$ cat config.mk
export PLATFORM = ihp-sg13g2
export DESIGN_NAME = valu_arbiter
export DESIGN_NICKNAME = d
export VERILOG_FILES = /design/src/rtl/valu_pkg.sv /design/src/rtl/rr_arb2.sv /design/src/rtl/valu_arbiter.sv
export SDC_FILE = /design/constraint.sdc
export NUM_CORES = 1
export LEC_CHECK = 0
export BUFFER_PORTS_ARGS = -buffer_cell sg13g2_buf_4
export CAP_MARGIN = 25
export CORE_ASPECT_RATIO = 0.9
export CORE_MARGIN = 30
export CORE_UTILIZATION = 49
export CTS_CLUSTER_SIZE = 8
export DETAILED_ROUTE_END_ITERATION = 7
export GPL_ROUTABILITY_DRIVEN = 0
export PLACE_DENSITY = 0.93
export SETUP_SLACK_MARGIN = 0.15
export SYNTH_ARGS = -nofsm -noshare
export SYNTH_HDL_FRONTEND = slang
export SYNTH_SLANG_ARGS = --single-unit
$ cat constraint.sdc
create_clock -name clk -period 1.5 [get_ports clk]
set_clock_uncertainty 0.1 [all_clocks]
set_input_delay 0.15 -clock clk [delete_from_list [all_inputs] [get_ports clk]]
set_output_delay 0.15 -clock clk [all_outputs]
set_load 0.05 [all_outputs]
$ cat src/rtl/valu_pkg.sv
// valu_pkg: operation/element-width encodings, FSM state type and the
// legality helper shared by the vector-ALU arbiter and its users.
package valu_pkg;

   localparam logic [1:0] OP_VADD = 2'b00;
   localparam logic [1:0] OP_VSUB = 2'b01;
   localparam logic [1:0] OP_VMUL = 2'b10;
   localparam logic [1:0] OP_ILL  = 2'b11;

   localparam logic [1:0] SEW_8   = 2'b00;
   localparam logic [1:0] SEW_16  = 2'b01;
   localparam logic [1:0] SEW_32  = 2'b10;
   localparam logic [1:0] SEW_ILL = 2'b11;

   // Cycles an operation may spend waiting on the ALU before it is aborted
   localparam int TIMEOUT_DEFAULT = 15;

   typedef enum logic [1:0] {
      IDLE  = 2'd0,
      ISSUE = 2'd1,
      WAIT  = 2'd2,
      RESP  = 2'd3
   } state_t;

   // An encoding is legal only if both the operation and element width are
   function automatic logic is_legal(input logic [1:0] op, input logic [1:0] sew);
      return (op != OP_ILL) && (sew != SEW_ILL);
   endfunction

endpackage

$ cat src/rtl/rr_arb2.sv
// rr_arb2: combinational two-way round-robin pick. The caller owns and
// registers last_grant; this block only decides who wins this cycle.
module rr_arb2 (
   input  logic [1:0] req,
   input  logic       last_grant,
   output logic       grant,
   output logic       grant_valid
);

   // When both ask, the one that did not win last time goes next
   always_comb begin
      // NOTE: every output is given a default first so no path can leave it unassigned and infer a latch.
      grant       = 1'b0;
      grant_valid = |req;
      if (req == 2'b11) begin
         grant = ~last_grant;
      end else if (req[1]) begin
         grant = 1'b1;
      end
   end

endmodule

$ cat src/rtl/valu_arbiter.sv
// valu_arbiter: shares one vector ALU between two issue ports. Accepts one
// request at a time, rejects illegal encodings without touching the ALU,
// drives the start-pulse / hold-operands / done protocol, and holds the
// result until the response consumer takes it.
module valu_arbiter
   import valu_pkg::*;
#(
   parameter int TIMEOUT = TIMEOUT_DEFAULT
) (
   input  logic        clk,
   input  logic        rst_n,

   input  logic        r0_valid,
   output logic        r0_ready,
   input  logic [1:0]  r0_op,
   input  logic [1:0]  r0_sew,
   input  logic [63:0] r0_vs1,
   input  logic [63:0] r0_vs2,

   input  logic        r1_valid,
   output logic        r1_ready,
   input  logic [1:0]  r1_op,
   input  logic [1:0]  r1_sew,
   input  logic [63:0] r1_vs1,
   input  logic [63:0] r1_vs2,

   output logic        rsp_valid,
   input  logic        rsp_ready,
   output logic        rsp_id,
   output logic        rsp_err,
   output logic [63:0] rsp_data,

   output logic [1:0]  alu_op,
   output logic [1:0]  alu_sew,
   output logic [63:0] alu_vs1,
   output logic [63:0] alu_vs2,
   output logic        alu_valid_in,
   input  logic        alu_valid_out,
   input  logic [63:0] alu_result,

   output logic        busy
);

   localparam int                CNT_W     = $clog2(TIMEOUT + 1);
   // Last WAIT cycle before giving up: the counter starts at 0 on entry
   localparam logic [CNT_W-1:0] WAIT_LAST = CNT_W'(TIMEOUT - 1);

   state_t           state;
   logic             last_grant;
   logic [CNT_W-1:0] wait_cnt;

   logic             grant;
   logic             grant_valid;
   logic             accept;

   logic [1:0]       sel_op;
   logic [1:0]       sel_sew;
   logic [63:0]      sel_vs1;
   logic [63:0]      sel_vs2;

   rr_arb2 u_arb (
      .req         ({r1_valid, r0_valid}),
      .last_grant  (last_grant),
      .grant       (grant),
      .grant_valid (grant_valid)
   );

   // Ready only in IDLE and only to the valid requester that won
   assign accept   = (state == IDLE) && grant_valid;
   assign r0_ready = accept && !grant;
   assign r1_ready = accept &&  grant;
   assign busy     = (state != IDLE);

   // Payload of the winning port
   assign sel_op  = grant ? r1_op  : r0_op;
   assign sel_sew = grant ? r1_sew : r0_sew;
   assign sel_vs1 = grant ? r1_vs1 : r0_vs1;
   assign sel_vs2 = grant ? r1_vs2 : r0_vs2;

   // Control FSM plus the ALU-side and response registers it owns
   always_ff @(posedge clk) begin
      // NOTE: sequential state uses non-blocking assignments so every register samples pre-edge values.
      if (!rst_n) begin
         state        <= IDLE;
         last_grant   <= 1'b1;
         wait_cnt     <= '0;
         alu_op       <= '0;
         alu_sew      <= '0;
         alu_vs1      <= '0;
         alu_vs2      <= '0;
         alu_valid_in <= 1'b0;
         rsp_valid    <= 1'b0;
         rsp_id       <= 1'b0;
         rsp_err      <= 1'b0;
         rsp_data     <= '0;
      end else begin
         // The start pulse is only ever set for the single ISSUE cycle
         alu_valid_in <= 1'b0;

         unique case (state)
            IDLE: begin
               if (accept) begin
                  alu_op     <= sel_op;
                  alu_sew    <= sel_sew;
                  alu_vs1    <= sel_vs1;
                  alu_vs2    <= sel_vs2;
                  rsp_id     <= grant;
                  last_grant <= grant;
                  if (!is_legal(sel_op, sel_sew)) begin
                     // Reject without starting the ALU
                     rsp_err   <= 1'b1;
                     rsp_data  <= '0;
                     rsp_valid <= 1'b1;
                     state     <= RESP;
                  end else begin
                     alu_valid_in <= 1'b1;
                     state        <= ISSUE;
                  end
               end
            end

            ISSUE: begin
               wait_cnt <= '0;
               state    <= WAIT;
            end

            WAIT: begin
               // Operands stay put here: the ALU re-reads them every cycle
               if (alu_valid_out) begin
                  rsp_data  <= alu_result;
                  rsp_err   <= 1'b0;
                  rsp_valid <= 1'b1;
                  state     <= RESP;
               end else if (wait_cnt == WAIT_LAST) begin
                  rsp_data  <= '0;
                  rsp_err   <= 1'b1;
                  rsp_valid <= 1'b1;
                  state     <= RESP;
               end else begin
                  wait_cnt <= wait_cnt + 1'b1;
               end
            end

            RESP: begin
               if (rsp_ready) begin
                  rsp_valid <= 1'b0;
                  state     <= IDLE;
               end
            end

            default: state <= IDLE;
         endcase
      end
   end

endmodule

* After elaboration in Yosys (flattened, before gate mapping)
Index checks and enable logic that the tools add are counted.
** Operators by class
- Bitwise gates (word level) :: 1
- $add $sub $neg :: 1
- Eq/ne operators :: 13
- Reduce and logical (&&, ||, !) cells :: 17
- Mux-type cells :: 29
** Operators by type and width (number)
- $mux W64 :: 6
- $pmux W64 S2 :: 1
- $mux W2 :: 7
- $ne A2 B2 Y1 const B :: 7
- $mux W1 :: 9
- $reduce_and A3 Y1 :: 3
- $mux W4 :: 2
- $pmux W2 S4 :: 1
- $pmux W4 S2 :: 1
- $eq A2 B2 Y1 const B :: 3
- $reduce_bool A2 Y1 :: 3
- $reduce_and A5 Y1 :: 1
- $add A4 B1 Y4 const B :: 1
- $eq A4 B4 Y1 const B :: 1
- $logic_and A1 B1 Y1 :: 4
- $reduce_and A4 Y1 :: 1
- $ne A3 B3 Y1 const B :: 1
- $pmux W1 S3 :: 1
- $reduce_bool A3 Y1 :: 1
- $eq A2 B1 Y1 const B :: 1
- $logic_not A2 Y1 :: 1
- $pmux W1 S2 :: 1
- $reduce_and A2 Y1 :: 1
- $reduce_or A2 Y1 :: 1
- other kinds (2) :: 2
** Word-level totals
- Word-level logic and storage cells :: 73
- Input port bits :: 334
- Register bits after elaboration :: 207

* Depth between registers and ports, before layout
Gate-level depths: netlist (run 1).
- Depth after elaboration :: 8
- Mapped depth :: 9
- Depth with buffers taken out :: 5

* Hierarchy
A second synthesis (run 1) with hierarchy kept.
** Second synthesis, totals
- Cell total of the unflattened synthesis :: 1015
- Area total of the unflattened synthesis :: 18528.6 um^2
** Modules (own cells, without submodules)
- valu_arbiter :: sequential area each 10140.7 um^2, area an instance 18505.0 um^2, cells each 1012, instances 1
- rr_arb2 :: sequential area each 0.0 um^2, area an instance 23.6 um^2, cells each 3, instances 1

* Least setup slack after synthesis (run 1)
No wires, ideal clock.
- Path type :: reg2out
- Start point :: register state[1]
- End point :: output port r0_ready
- Required time :: 1250 ps
- Cell stages (with the launch flop) :: 9
- Path slack :: 253 ps
- Arrival time :: 997 ps
- Path buffers :: 4
- Cell sequence :: dfrbpq_1 -> buf_8 -> nor2_2 -> inv_4 -> nor2_2 -> buf_8 -> buf_8 -> buf_8 -> and2_1
** On the way
- Cells in the longest elaborated chain, start to end :: 3
** RTL lines
- from (decl) :: line valu_arbiter.sv:48 : state_t state;
- from (signal assigned) :: line valu_arbiter.sv:84 : state <= IDLE;
- from (signal assigned) :: line valu_arbiter.sv:114 : state <= RESP;
- from (signal assigned) :: line valu_arbiter.sv:117 : state <= ISSUE;
- $logic_not A2 Y1 :: line valu_arbiter.sv:69 : assign accept = (state == IDLE) && grant_valid;
- $logic_and A1 B1 Y1 :: line valu_arbiter.sv:69
- $logic_and A1 B1 Y1 :: line valu_arbiter.sv:70 : assign r0_ready = accept && !grant;
- to (decl) :: line valu_arbiter.sv:14 : output logic r0_ready,
No other way between the ends.

* Final worst setup path (run 1)
- Start point :: register state[1]
- End point :: register alu_vs1[22]
** On the way
- Cells in the longest elaborated chain, start to end :: 3
** RTL lines
- $logic_not A2 Y1 * :: line valu_arbiter.sv:69, valu_arbiter.sv:100
- $logic_and A1 B1 Y1 :: line valu_arbiter.sv:69
- $reduce_and A2 Y1 (no source line) *
- to (signal assigned) :: line valu_arbiter.sv:105 : alu_vs1 <= sel_vs1;
- to (decl) :: line valu_arbiter.sv:35 : output logic [63:0] alu_vs1,
Every way passes the cells marked *; elsewhere a longest branch is shown, timed or not.
A chain may end at the register's enable or synchronous reset.

==> reports/results.txt, run 1 <==
I/O pins -> 537
CTS Buffer Depth -> 3
grt ovf -> 0
compound-gate portion of the synthesized area -> 20.9%
largest net degree at the start of global routing -> 9
GR Util All Layers -> 19.3%
status -> complete, but fails checks
share of post-route cells with drive strength above 1 -> 33.1%
DR WL/cell -> 50.3 um
die area -> 66,000 um2
CTS Buf Count -> 31
n_taps -> 0
pwr dens -> 516 nW/um2
Syn Area/Cell -> 16.9 um2
Hold WS -> -0.0000294 ns
delay-heaviest family, CP -> buffers and inverters
Slowest-stage cell, CP -> dfrbpq_2
violated checks -> hold timing
max_cap viols -> 0
Port-buffer cells -> 536
Seq/Total Area, Yosys -> 53.4%
min-delay worst type -> in2reg
final hold vios -> 1
final slew viol count -> 0
RSZ-0062 raised after global routing -> yes
xor/xnor cell area share of the yosys netlist -> 0%
Initial Util -> 49.6%
DRC Markers -> 0
cell count after synthesis -> 1,126
die height -> 247 um
max-fanout violation count -> 0
P_leak -> 0.699 uW
relative slew slack -> 87.7%
Pwr Total -> 18,000 uW
CP Launch Type -> flip-flop
root buffer cell -> buf_8
vias per cell -> 7.36
fillers -> 801
nets@finish -> 2,581
post-synthesis cell type count -> 28
CP arrival -> 1.51 ns
largest family of logic cells by synthesized area -> compound AO/OA/AOI/OAI gates
Max IR drop VDD -> 9.32 mV
drt total wl -> 113,000 um
CTS tree -> done
CP cell instances -> nor2_2 > inv_4 > nor3_2 > buf_8 > buf_16 > buf_1 > a22oi_1 > a21oi_1
Required @ worst endpoint -> 1.56 ns
vias in the first global route -> 14,300
highest-count cells in the layout ignoring fill and taps -> buf_4, dlygate4sd3_1, tiehi
DRT antenna net count -> 0
R2R setup slack -> 0.05 ns
setup tns final -> 0 ns
Layout area overhead -> 83.5%
Syn. warnings -> 1
fmax -> 692 MHz
DR vias -> 16,500
first-pass GRT wire length -> 137,000 um
clk sink count -> 207
setup violators final -> 0
Tmin final -> 1.45 ns
post-detail-place hpwl -> 62,300 um
max incr delay on CP -> 0.19 ns
Clock Pin Slew Worst Setup and Hold Paths -> 0.03 ns
commonest non-fill, non-tap cell in the layout -> buf_4
number of synthesized register bits -> 207
Rows -> 49
H-tree Lvls -> 2
Worst Setup End Kind -> flip-flop
Simple-Gate Fraction of Synth Area -> 15.0%
final period utilization -> 96.4%
worst slew pin tran -> 0.307 ns
first drt pass iteration count -> 6
core area -> 38,300 um2
Iteration-0 DRC Markers -> 2,732
crit path kind -> reg2reg
ant diodes -> 0
CP bufs+invs -> 4
die width -> 268 um
CP max FO -> 7
Skew-Pair Late Insertion Delay -> 0.31 ns
multiplexer share of the synthesized area -> 0%
synthesized area -> 19,000 um2
antenna violations before repair -> 0
per-layer routing:
metal,share of wire (%),vias to the layer above,global-route usage (%),routed length [um]
Metal2,40,7923,44.9,45200
Metal4,19,271,6.42,21100
Metal1,-,6251,-,-
Metal5,2.2,-,0.413,2430
Metal3,39,2093,27.9,44300
registers in the layout, summed over array words and instances, names as in the netlist, 2 cells and up:
signal,cells
alu_op,2
wait_cnt,4
alu_vs2,64
state,2
alu_sew,2
rsp_data,64
alu_vs1,64
timing repair:
| item | CTS | global route |
|---|---|---|
| setup buffers | 6 | 32 |
| hold buffers | 239 | 0 |
| pin swaps | 4 | 58 |
| setup endpoints to repair | 71 | 172 |
| gates resized for setup | 16 | 182 |
| endpoints found under the hold margin | 130 | 0 |
area by class of cell:
type	count	area, um2	share of cell area, %
Multi-Input combinational cell	733	7110	20.4
Tie cell	207	1500	4.31
Inverter	69	381	1.09
Timing Repair Buffer	998	14300	41.1
Sequential cell	207	10100	29.1
Clock inverter	1	5.44	0.0156
Clock buffer	33	1390	3.98
metrics by stage:
stage	hold WS (ns)	worst slack, ns	std cells	utilization [%]	cell area (um2)
after CTS	0.000709	0.140	2216	87.8	33600
after detailed placement	0.213	0.0469	1937	73.6	28200
after global placement	0.201	0.153	1937	73.6	28200
final	-0.0000294	0.0540	2248	90.9	34800
after floorplan	0.159	0.253	1332	-	20500
after global routing	-0.00134	-0.00411	2248	90.9	34800
final timing paths:
kind                     from          end  depth (start not counted)
setup reg to reg     state[1]  alu_vs1[22]                          8
setup / recovery     state[1]  alu_vs1[22]                          8
hold / removal     r1_vs1[19]  alu_vs1[19]                          3
hold reg to reg   wait_cnt[0]  wait_cnt[0]                          2
Yosys cell counts:
cell / number / area (um2)
nor2_2: 2 / 21.8
buf_1: 39 / 283
nand2_1: 6 / 43.5
inv_4: 1 / 10.9
nand3b_1: 5 / 63.5
a221oi_1: 1 / 14.5
buf_16: 10 / 454
or2_1: 2 / 18.1
and2_1: 4 / 36.3
nand2b_1: 8 / 72.6
buf_4: 21 / 305
nand4_1: 1 / 10.9
inv_1: 68 / 370
nand2_2: 2 / 21.8
buf_8: 13 / 307
and3_1: 6 / 76.2
o21ai_1: 74 / 671
nor3_1: 70 / 635
buf_2: 33 / 299
nor2_1: 69 / 501
nor3_2: 1 / 16.3
a21o_1: 2 / 25.4
nand3_1: 142 / 1290
nor2b_1: 4 / 36.3
a21oi_1: 204 / 1850
dfrbpq_1: 207 / 10100
a22oi_1: 130 / 1410
tiehi: 1 / 7.26
kinds of logic (layout without fill, tap and decap cells):
family                 count (synthesis)  after routing
AOI/OAI and AO/OA                    411            411
buffers and inverters                185           1101
DFF                                  207            207
other                                  1            207
and+or+nand+nor                      322            322
where the power goes:
| part | internal, uW | switching [uW] |
|---|---|---|
| registers | 8070 | 295 |
| logic | 2000 | 2730 |
| clock network | 2950 | 1930 |
| total | 13000 | 4950 |
tightest hold or removal path: cells and delay by family:
kind | cells | cell delay, ns
buffers and inverters | 1 | 0.06
AOI/OAI and AO/OA | 2 | 0.17
No activity file was read; power rests on OpenSTA's default activity.
==> inputs of run 2 (changes only) <==
ABC_AREA = 1   (was unset)
CORE_UTILIZATION = 48   (was 49)
PLACE_DENSITY = 0.92   (was 0.93)
==> reports/results.txt, run 2 <==
status -> complete, but fails checks (unchanged)
violated checks -> setup timing (was hold timing)
DRC Markers -> 0 (unchanged)
n_taps -> 0 (unchanged)
CTS Buffer Depth -> 3 (unchanged)
number of synthesized register bits -> 207 (unchanged)
synthesized area -> 18,400 um2 (was 19,000 um2)
Post-Place Cells -> 1,923 (was 1,937)
dominant cell by count in the synthesized netlist -> nand2_1 (was dfrbpq_1)
Hold WS -> 0.00282 ns (was -0.0000294 ns)
CP max FO -> 8 (was 7)
die area -> 65,300 um2 (was 66,000 um2)
max_cap viols -> 0 (unchanged)
fillers -> 667 (was 801)
Iteration-0 DRC Markers -> 2,351 (was 2,732)
root buffer cell -> buf_8 (unchanged)
Seq/Total Area, Yosys -> 55.3% (was 53.4%)
dominant synthesized flop cell -> dfrbpq_1 (unchanged)
Port-buffer cells -> 536 (unchanged)
vias in the first global route -> 14,100 (was 14,300)
final period utilization -> 114% (was 96.4%)
top post-synthesis cells by area -> dfrbpq_1, nand2_1, nor2_1 (was dfrbpq_1, a21oi_1, a22oi_1)
Largest regs -> alu_vs1 (64), alu_vs2 (64), rsp_data (64) (unchanged)
commonest non-fill, non-tap cell in the layout -> buf_4 (unchanged)
P_leak -> 0.686 uW (was 0.699 uW)
die width -> 266 um (was 268 um)
worst slew pin tran -> 0.428 ns (was 0.307 ns)
final hold vios -> 0 (was 1)
post-detail-place hpwl -> 58,100 um (was 62,300 um)
cell count after synthesis -> 1,118 (was 1,126)
ant diodes -> 0 (unchanged)
max-fanout violation count -> 0 (unchanged)
first drt pass iteration count -> 5 (was 6)
area leader, netlist -> dfrbpq_1 (unchanged)
CP arrival -> 1.68 ns (was 1.51 ns)
drt total wl -> 115,000 um (was 113,000 um)
Syn Area/Cell -> 16.4 um2 (was 16.9 um2)
GR Util All Layers -> 18.8% (was 19.3%)
DR WL/cell -> 51.7 um (was 50.3 um)
core area -> 38,100 um2 (was 38,300 um2)
dpl ws -> -0.0336 ns (was 0.0469 ns)
RSZ-0062 raised after global routing -> yes (unchanged)
Rows -> 49 (unchanged)
Tmin final -> 1.70 ns (was 1.45 ns)
CTS tree -> done (unchanged)
I/O pins -> 537 (unchanged)
share of post-route cells with drive strength above 1 -> 39.0% (was 33.1%)
pwr dens -> 631 nW/um2 (was 516 nW/um2)
Worst Setup End Kind -> flip-flop (unchanged)
post-synth top area share -> 55.3% (was 53.4%)
Syn. warnings -> 1 (unchanged)
post-synthesis cell type count -> 26 (was 28)
relative slew slack -> 82.9% (was 87.7%)
setup violators final -> 79 (was 0)
first-pass GRT wire length -> 131,000 um (was 137,000 um)
CP Launch Type -> flip-flop (unchanged)
min-delay worst type -> in2reg (unchanged)
highest-count cells in the layout ignoring fill and taps -> buf_4, dlygate4sd3_1, tiehi (unchanged)
DR vias -> 15,700 (was 16,500)
H-tree Lvls -> 2 (unchanged)
nets@finish -> 2,553 (was 2,581)
clk sink count -> 207 (unchanged)
largest net degree at the start of global routing -> 9 (unchanged)
vias per cell -> 7.08 (was 7.36)
Post-synth top cells -> nand2_1, dfrbpq_1, nor2_1, a21oi_1, nor2b_1 (was dfrbpq_1, a21oi_1, nand3_1, a22oi_1, o21ai_1)
die height -> 246 um (was 247 um)
antenna violations before repair -> 1 (was 0)
CTS Buf Count -> 31 (unchanged)
fmax -> 587 MHz (was 692 MHz)
Clock Pin Slew Worst Setup and Hold Paths -> 0.04 ns (was 0.03 ns)
Final Util -> 93.1% (was 90.9%)
Layout area overhead -> 93.0% (was 83.5%)
Max IR drop VDD -> 11.4 mV (was 9.32 mV)
final slew viol count -> 0 (unchanged)
crit path kind -> reg2reg (unchanged)
setup tns final -> -4.87 ns (was 0 ns)
Layout Cells excl Fill -> 2,220 (was 2,248)
grt ovf -> 0 (unchanged)
Skew-Pair Late Insertion Delay -> 0.30 ns (was 0.31 ns)
Required @ worst endpoint -> 1.48 ns (was 1.56 ns)
DRT antenna net count -> 0 (unchanged)
setup ws final -> -0.203 ns (was 0.0540 ns)
Initial Util -> 48.2% (was 49.6%)
==> run 2: changes by cell type after synthesis, sizes merged, moves of 18 or more <==
cell,previous run,this run
nor2,71,163
a221oi,1,57
buf,116,98
inv,69,34
nor2b,4,75
nand2,8,239
nor3,71,5
a21oi,204,83
o21ai,74,9
a22oi,130,71
nand3,142,72
==> run 2: final cells by class <==
cell class	count	area, um2	share of cell area (%)
Timing Repair Buffer	960	14700	41.5
Sequential cell	207	10100	28.6
Multi-Input combinational cell	778	7450	21.0
Tie cell	207	1500	4.24
Clock buffer	33	1390	3.92
Inverter	34	212	0.599
Clock inverter	1	5.44	0.0154
==> run 2: what timing repair did <==
| item | 4_1_cts | 5_1_grt |
|---|---|---|
| setup buffers | 11 | 35 |
| endpoints found under the hold margin | 125 | 0 |
| hold buffers | 217 | 0 |
| setup endpoints to repair | 164 | 193 |
| pin swaps | 8 | 60 |
| resized for setup | 79 | 271 |
==> run 2: worst paths after layout <==
check	start	end	slack [ns]	depth (start not counted)
setup / recovery	state[0]	alu_vs1[2]	-0.20	7
hold / removal	r0_vs2[55]	alu_vs2[55]	0.003	3
setup reg to reg	state[0]	alu_vs1[2]	-0.20	7
hold reg to reg	rsp_data[52]	rsp_data[52]	0.21	2
==> run 2: logic make-up (layout without fill, tap and decap cells) <==
| kind of cell | Yosys count | after routing | synth area share, % |
|---|---|---|---|
| flip-flops | 207 | 207 | 55.3 |
| AO/OA/AOI/OAI | 220 | 220 | 13.3 |
| AND/OR/NAND/NOR | 558 | 558 | 24.7 |
| buffers and inverters | 132 | 1028 | 6.79 |
| other | 1 | 207 | 0.0395 |
==> run 2: worst max-delay path, cell delays in order, from the launching register on <==
cell	delay (ns)
dfrbpq_2	0.21
nor2_2	0.07
o21ai_1	0.11
buf_4	0.21
buf_4	0.14
buf_2	0.15
a22oi_1	0.12
a21oi_1	0.36
==> run 2: metrics by stage <==
stage / total power [uW] / area, um2
2_1_floorplan: 12500 / 19900
3_3_place_gp: 14700 / 27900
3_5_place_dp: 14900 / 27900
4_1_cts: 20100 / 33300
5_1_grt: 22600 / 35400
6_report: 22300 / 35400
==> run 2: power breakdown <==
part / switching [uW] / total, uW / internal, uW
registers: 583 / 9280 / 8700
clock network: 1950 / 4900 / 2950
logic: 4690 / 8170 / 3480
total: 7220 / 22300 / 15100
==> run 2: routing by layer <==
layer | wire length [um] | GRT usage, % | vias to the layer above
Metal3 | 47300 | 29.0 | 1960
Metal4 | 19800 | 4.51 | 220
Metal5 | 2410 | 0.768 | -
Metal2 | 45100 | 42.5 | 7582
Metal1 | - | - | 5954
==> inputs of run 3 (changes only) <==
PLACE_DENSITY = 0.83   (was 0.92)
==> reports/results.txt, run 3 (synthesis gave the netlist of run 2 again) <==
status -> complete, but fails checks (unchanged)
violated checks -> setup timing (unchanged)
Port-buffer cells -> 536 (unchanged)
clk sink count -> 207 (unchanged)
highest-count cells in the layout ignoring fill and taps -> buf_4, dlygate4sd3_1, tiehi (unchanged)
Metal4 routed WL -> 18,200 um (was 19,800 um)
relative slew slack -> 87.6% (was 82.9%)
n_taps -> 0 (unchanged)
fillers -> 637 (was 667)
core area -> 38,100 um2 (unchanged)
nets@finish -> 2,587 (was 2,553)
setup tns final -> -1.26 ns (was -4.87 ns)
vias per cell -> 6.82 (was 7.08)
Max IR drop VDD -> 12.0 mV (was 11.4 mV)
vias in the first global route -> 13,500 (was 14,100)
cell mode on critical path -> buf_8 (was buf_4)
R2R setup slack -> -0.18 ns (was -0.20 ns)
drt total wl -> 109,000 um (was 115,000 um)
worst slew pin tran -> 0.310 ns (was 0.428 ns)
Required @ worst endpoint -> 1.54 ns (was 1.48 ns)
die area -> 65,300 um2 (unchanged)
DR WL/cell -> 48.5 um (was 51.7 um)
footprint of the multi-input gates -> 7440 um2 (was 7450 um2)
I/O pins -> 537 (unchanged)
CTS Buf Count -> 31 (unchanged)
Skew-Pair Late Insertion Delay -> 0.31 ns (was 0.30 ns)
RR Endpoint -> alu_vs1[10] (was alu_vs1[2])
grt ovf -> 0 (unchanged)
DRT antenna net count -> 0 (unchanged)
Max Used Layer -> Metal5 (unchanged)
Metal2 WL -> 46,100 um (was 45,100 um)
Setup crit start -> state[1] (was state[0])
Rows -> 49 (unchanged)
DR vias -> 15,400 (was 15,700)
max-fanout violation count -> 0 (unchanged)
CTS Buffer Depth -> 3 (unchanged)
share of post-route cells with drive strength above 1 -> 38.8% (was 39.0%)
max incr delay on CP -> 0.22 ns (was 0.36 ns)
Pwr Total -> 22,200 uW (was 22,300 uW)
DRC Markers -> 0 (unchanged)
die height -> 246 um (unchanged)
final slew viol count -> 0 (unchanged)
Worst Setup End Kind -> flip-flop (unchanged)
root buffer cell -> buf_8 (unchanged)
CP Launch Type -> flip-flop (unchanged)
CTS tree -> done (unchanged)
Metal3 Routed Length -> 43,700 um (was 47,300 um)
largest net degree at the start of global routing -> 9 (unchanged)
Setup crit end -> alu_vs1[10] (was alu_vs1[2])
max_cap viols -> 0 (unchanged)
CP arrival -> 1.72 ns (was 1.68 ns)
Clock Pin Slew Worst Setup and Hold Paths -> 0.03 ns (was 0.04 ns)
GR Util All Layers -> 17.5% (was 18.8%)
Layout area overhead -> 94.3% (was 93.0%)
die width -> 266 um (unchanged)
final hold vios -> 0 (unchanged)
commonest non-fill, non-tap cell in the layout -> buf_4 (unchanged)
first drt pass iteration count -> 5 (unchanged)
P_leak -> 0.679 uW (was 0.686 uW)
RSZ-0062 raised after global routing -> yes (unchanged)
final period utilization -> 112% (was 114%)
fmax -> 596 MHz (was 587 MHz)
first-pass GRT wire length -> 124,000 um (was 131,000 um)
Slowest-stage cell, CP -> a21oi_2 (was a21oi_1)
Tmin final -> 1.68 ns (was 1.70 ns)
post-detail-place hpwl -> 57,000 um (was 58,100 um)
min-delay worst type -> in2reg (unchanged)
pwr dens -> 624 nW/um2 (was 631 nW/um2)
FF+latch area -> 10,100 um2 (unchanged)
Largest regs -> alu_vs1 (64), alu_vs2 (64), rsp_data (64) (unchanged)
setup ws final -> -0.177 ns (was -0.203 ns)
origin of the critical flop-to-flop path -> state[1] (was state[0])
H-tree Lvls -> 2 (unchanged)
crit path kind -> reg2reg (unchanged)
Iteration-0 DRC Markers -> 2,045 (was 2,351)
antenna violations before repair -> 1 (unchanged)
CP max FO -> 8 (unchanged)
setup violators final -> 36 (was 79)
CP cell instances -> nor2_2 > o21ai_1 > nor2b_2 > buf_8 > buf_8 > buf_8 > buf_8 > buf_8 > nand2_1 > a21oi_2 (was nor2_2 > o21ai_1 > buf_4 > buf_4 > buf_2 > a22oi_1 > a21oi_1)
Initial Util -> 48.2% (unchanged)
R2R depth -> 10 (was 7)
run 3: cell count changes in the layout (fill, tap and decap cells not counted), sizes merged:
cell / change
dlygate4sd3: +27
buf: +7
antennanp: +1
run 3: per-layer routing:
layer   vias up  global-route usage (%)
Metal5        -                   0.229
Metal4      117                    3.51
Metal3     1785                    26.3
Metal2     7462                    41.9
Metal1     6016                       -
run 3: metrics by stage:
step                      instances  util [%]  instance area, um2  hold slack (ns)  setup slack (ns)
after global placement         1925      73.5               28000            0.181            0.0334
after detailed placement       1925      73.5               28000            0.186           -0.0113
after global routing           2255      93.7               35700          0.00419            -0.200
after CTS                      2222      88.9               33800         0.000935             0.119
after floorplan                1324         -               19900            0.164             0.199
final                          2255      93.7               35700           0.0204            -0.177
run 3: final cells by class:
type / instances / area share (%)
Timing Repair Buffer: 994 / 41.9
Clock buffer: 33 / 3.89
Inverter: 34 / 0.646
Tie cell: 207 / 4.21
Sequential cell: 207 / 28.5
Antenna cell: 1 / 0.0153
Multi-Input combinational cell: 778 / 20.9
Clock inverter: 1 / 0.0153
run 3: worst min-delay path by stage:
| stage | startpoint | to | depth (start not counted) |
|---|---|---|---|
| 6_report | alu_result[48] | rsp_data[48] | 4 |
| 2_1_floorplan | r0_vs1[10] | alu_vs1[10] | 2 |
| 5_1_grt | alu_result[48] | rsp_data[48] | 4 |
| 3_5_place_dp | rsp_err | rsp_err | 2 |
| 4_1_cts | r1_vs1[47] | alu_vs1[47] | 4 |
| 3_3_place_gp | wait_cnt[3] | wait_cnt[3] | 2 |
run 3: timing repair:
action                                  CTS  global route
hold endpoints to repair                134             3
setup buffers                            22            29
pin swaps                                 8            84
endpoints found under the setup margin  134           198
resized for setup                        65           270
hold buffers                            241             3
run 3: power by group:
group / total (uW) / switching, uW / internal, uW
clock: 4820 / 1870 / 2950
combinational: 8180 / 4670 / 3510
sequential: 9250 / 548 / 8700
run 3: critical path: cells and delay by family, from the launching register on:
family          cells  cell delay (ns)
compound gates      2             0.34
simple gates        3             0.41
buf+inv             5             0.44
flops               1             0.20
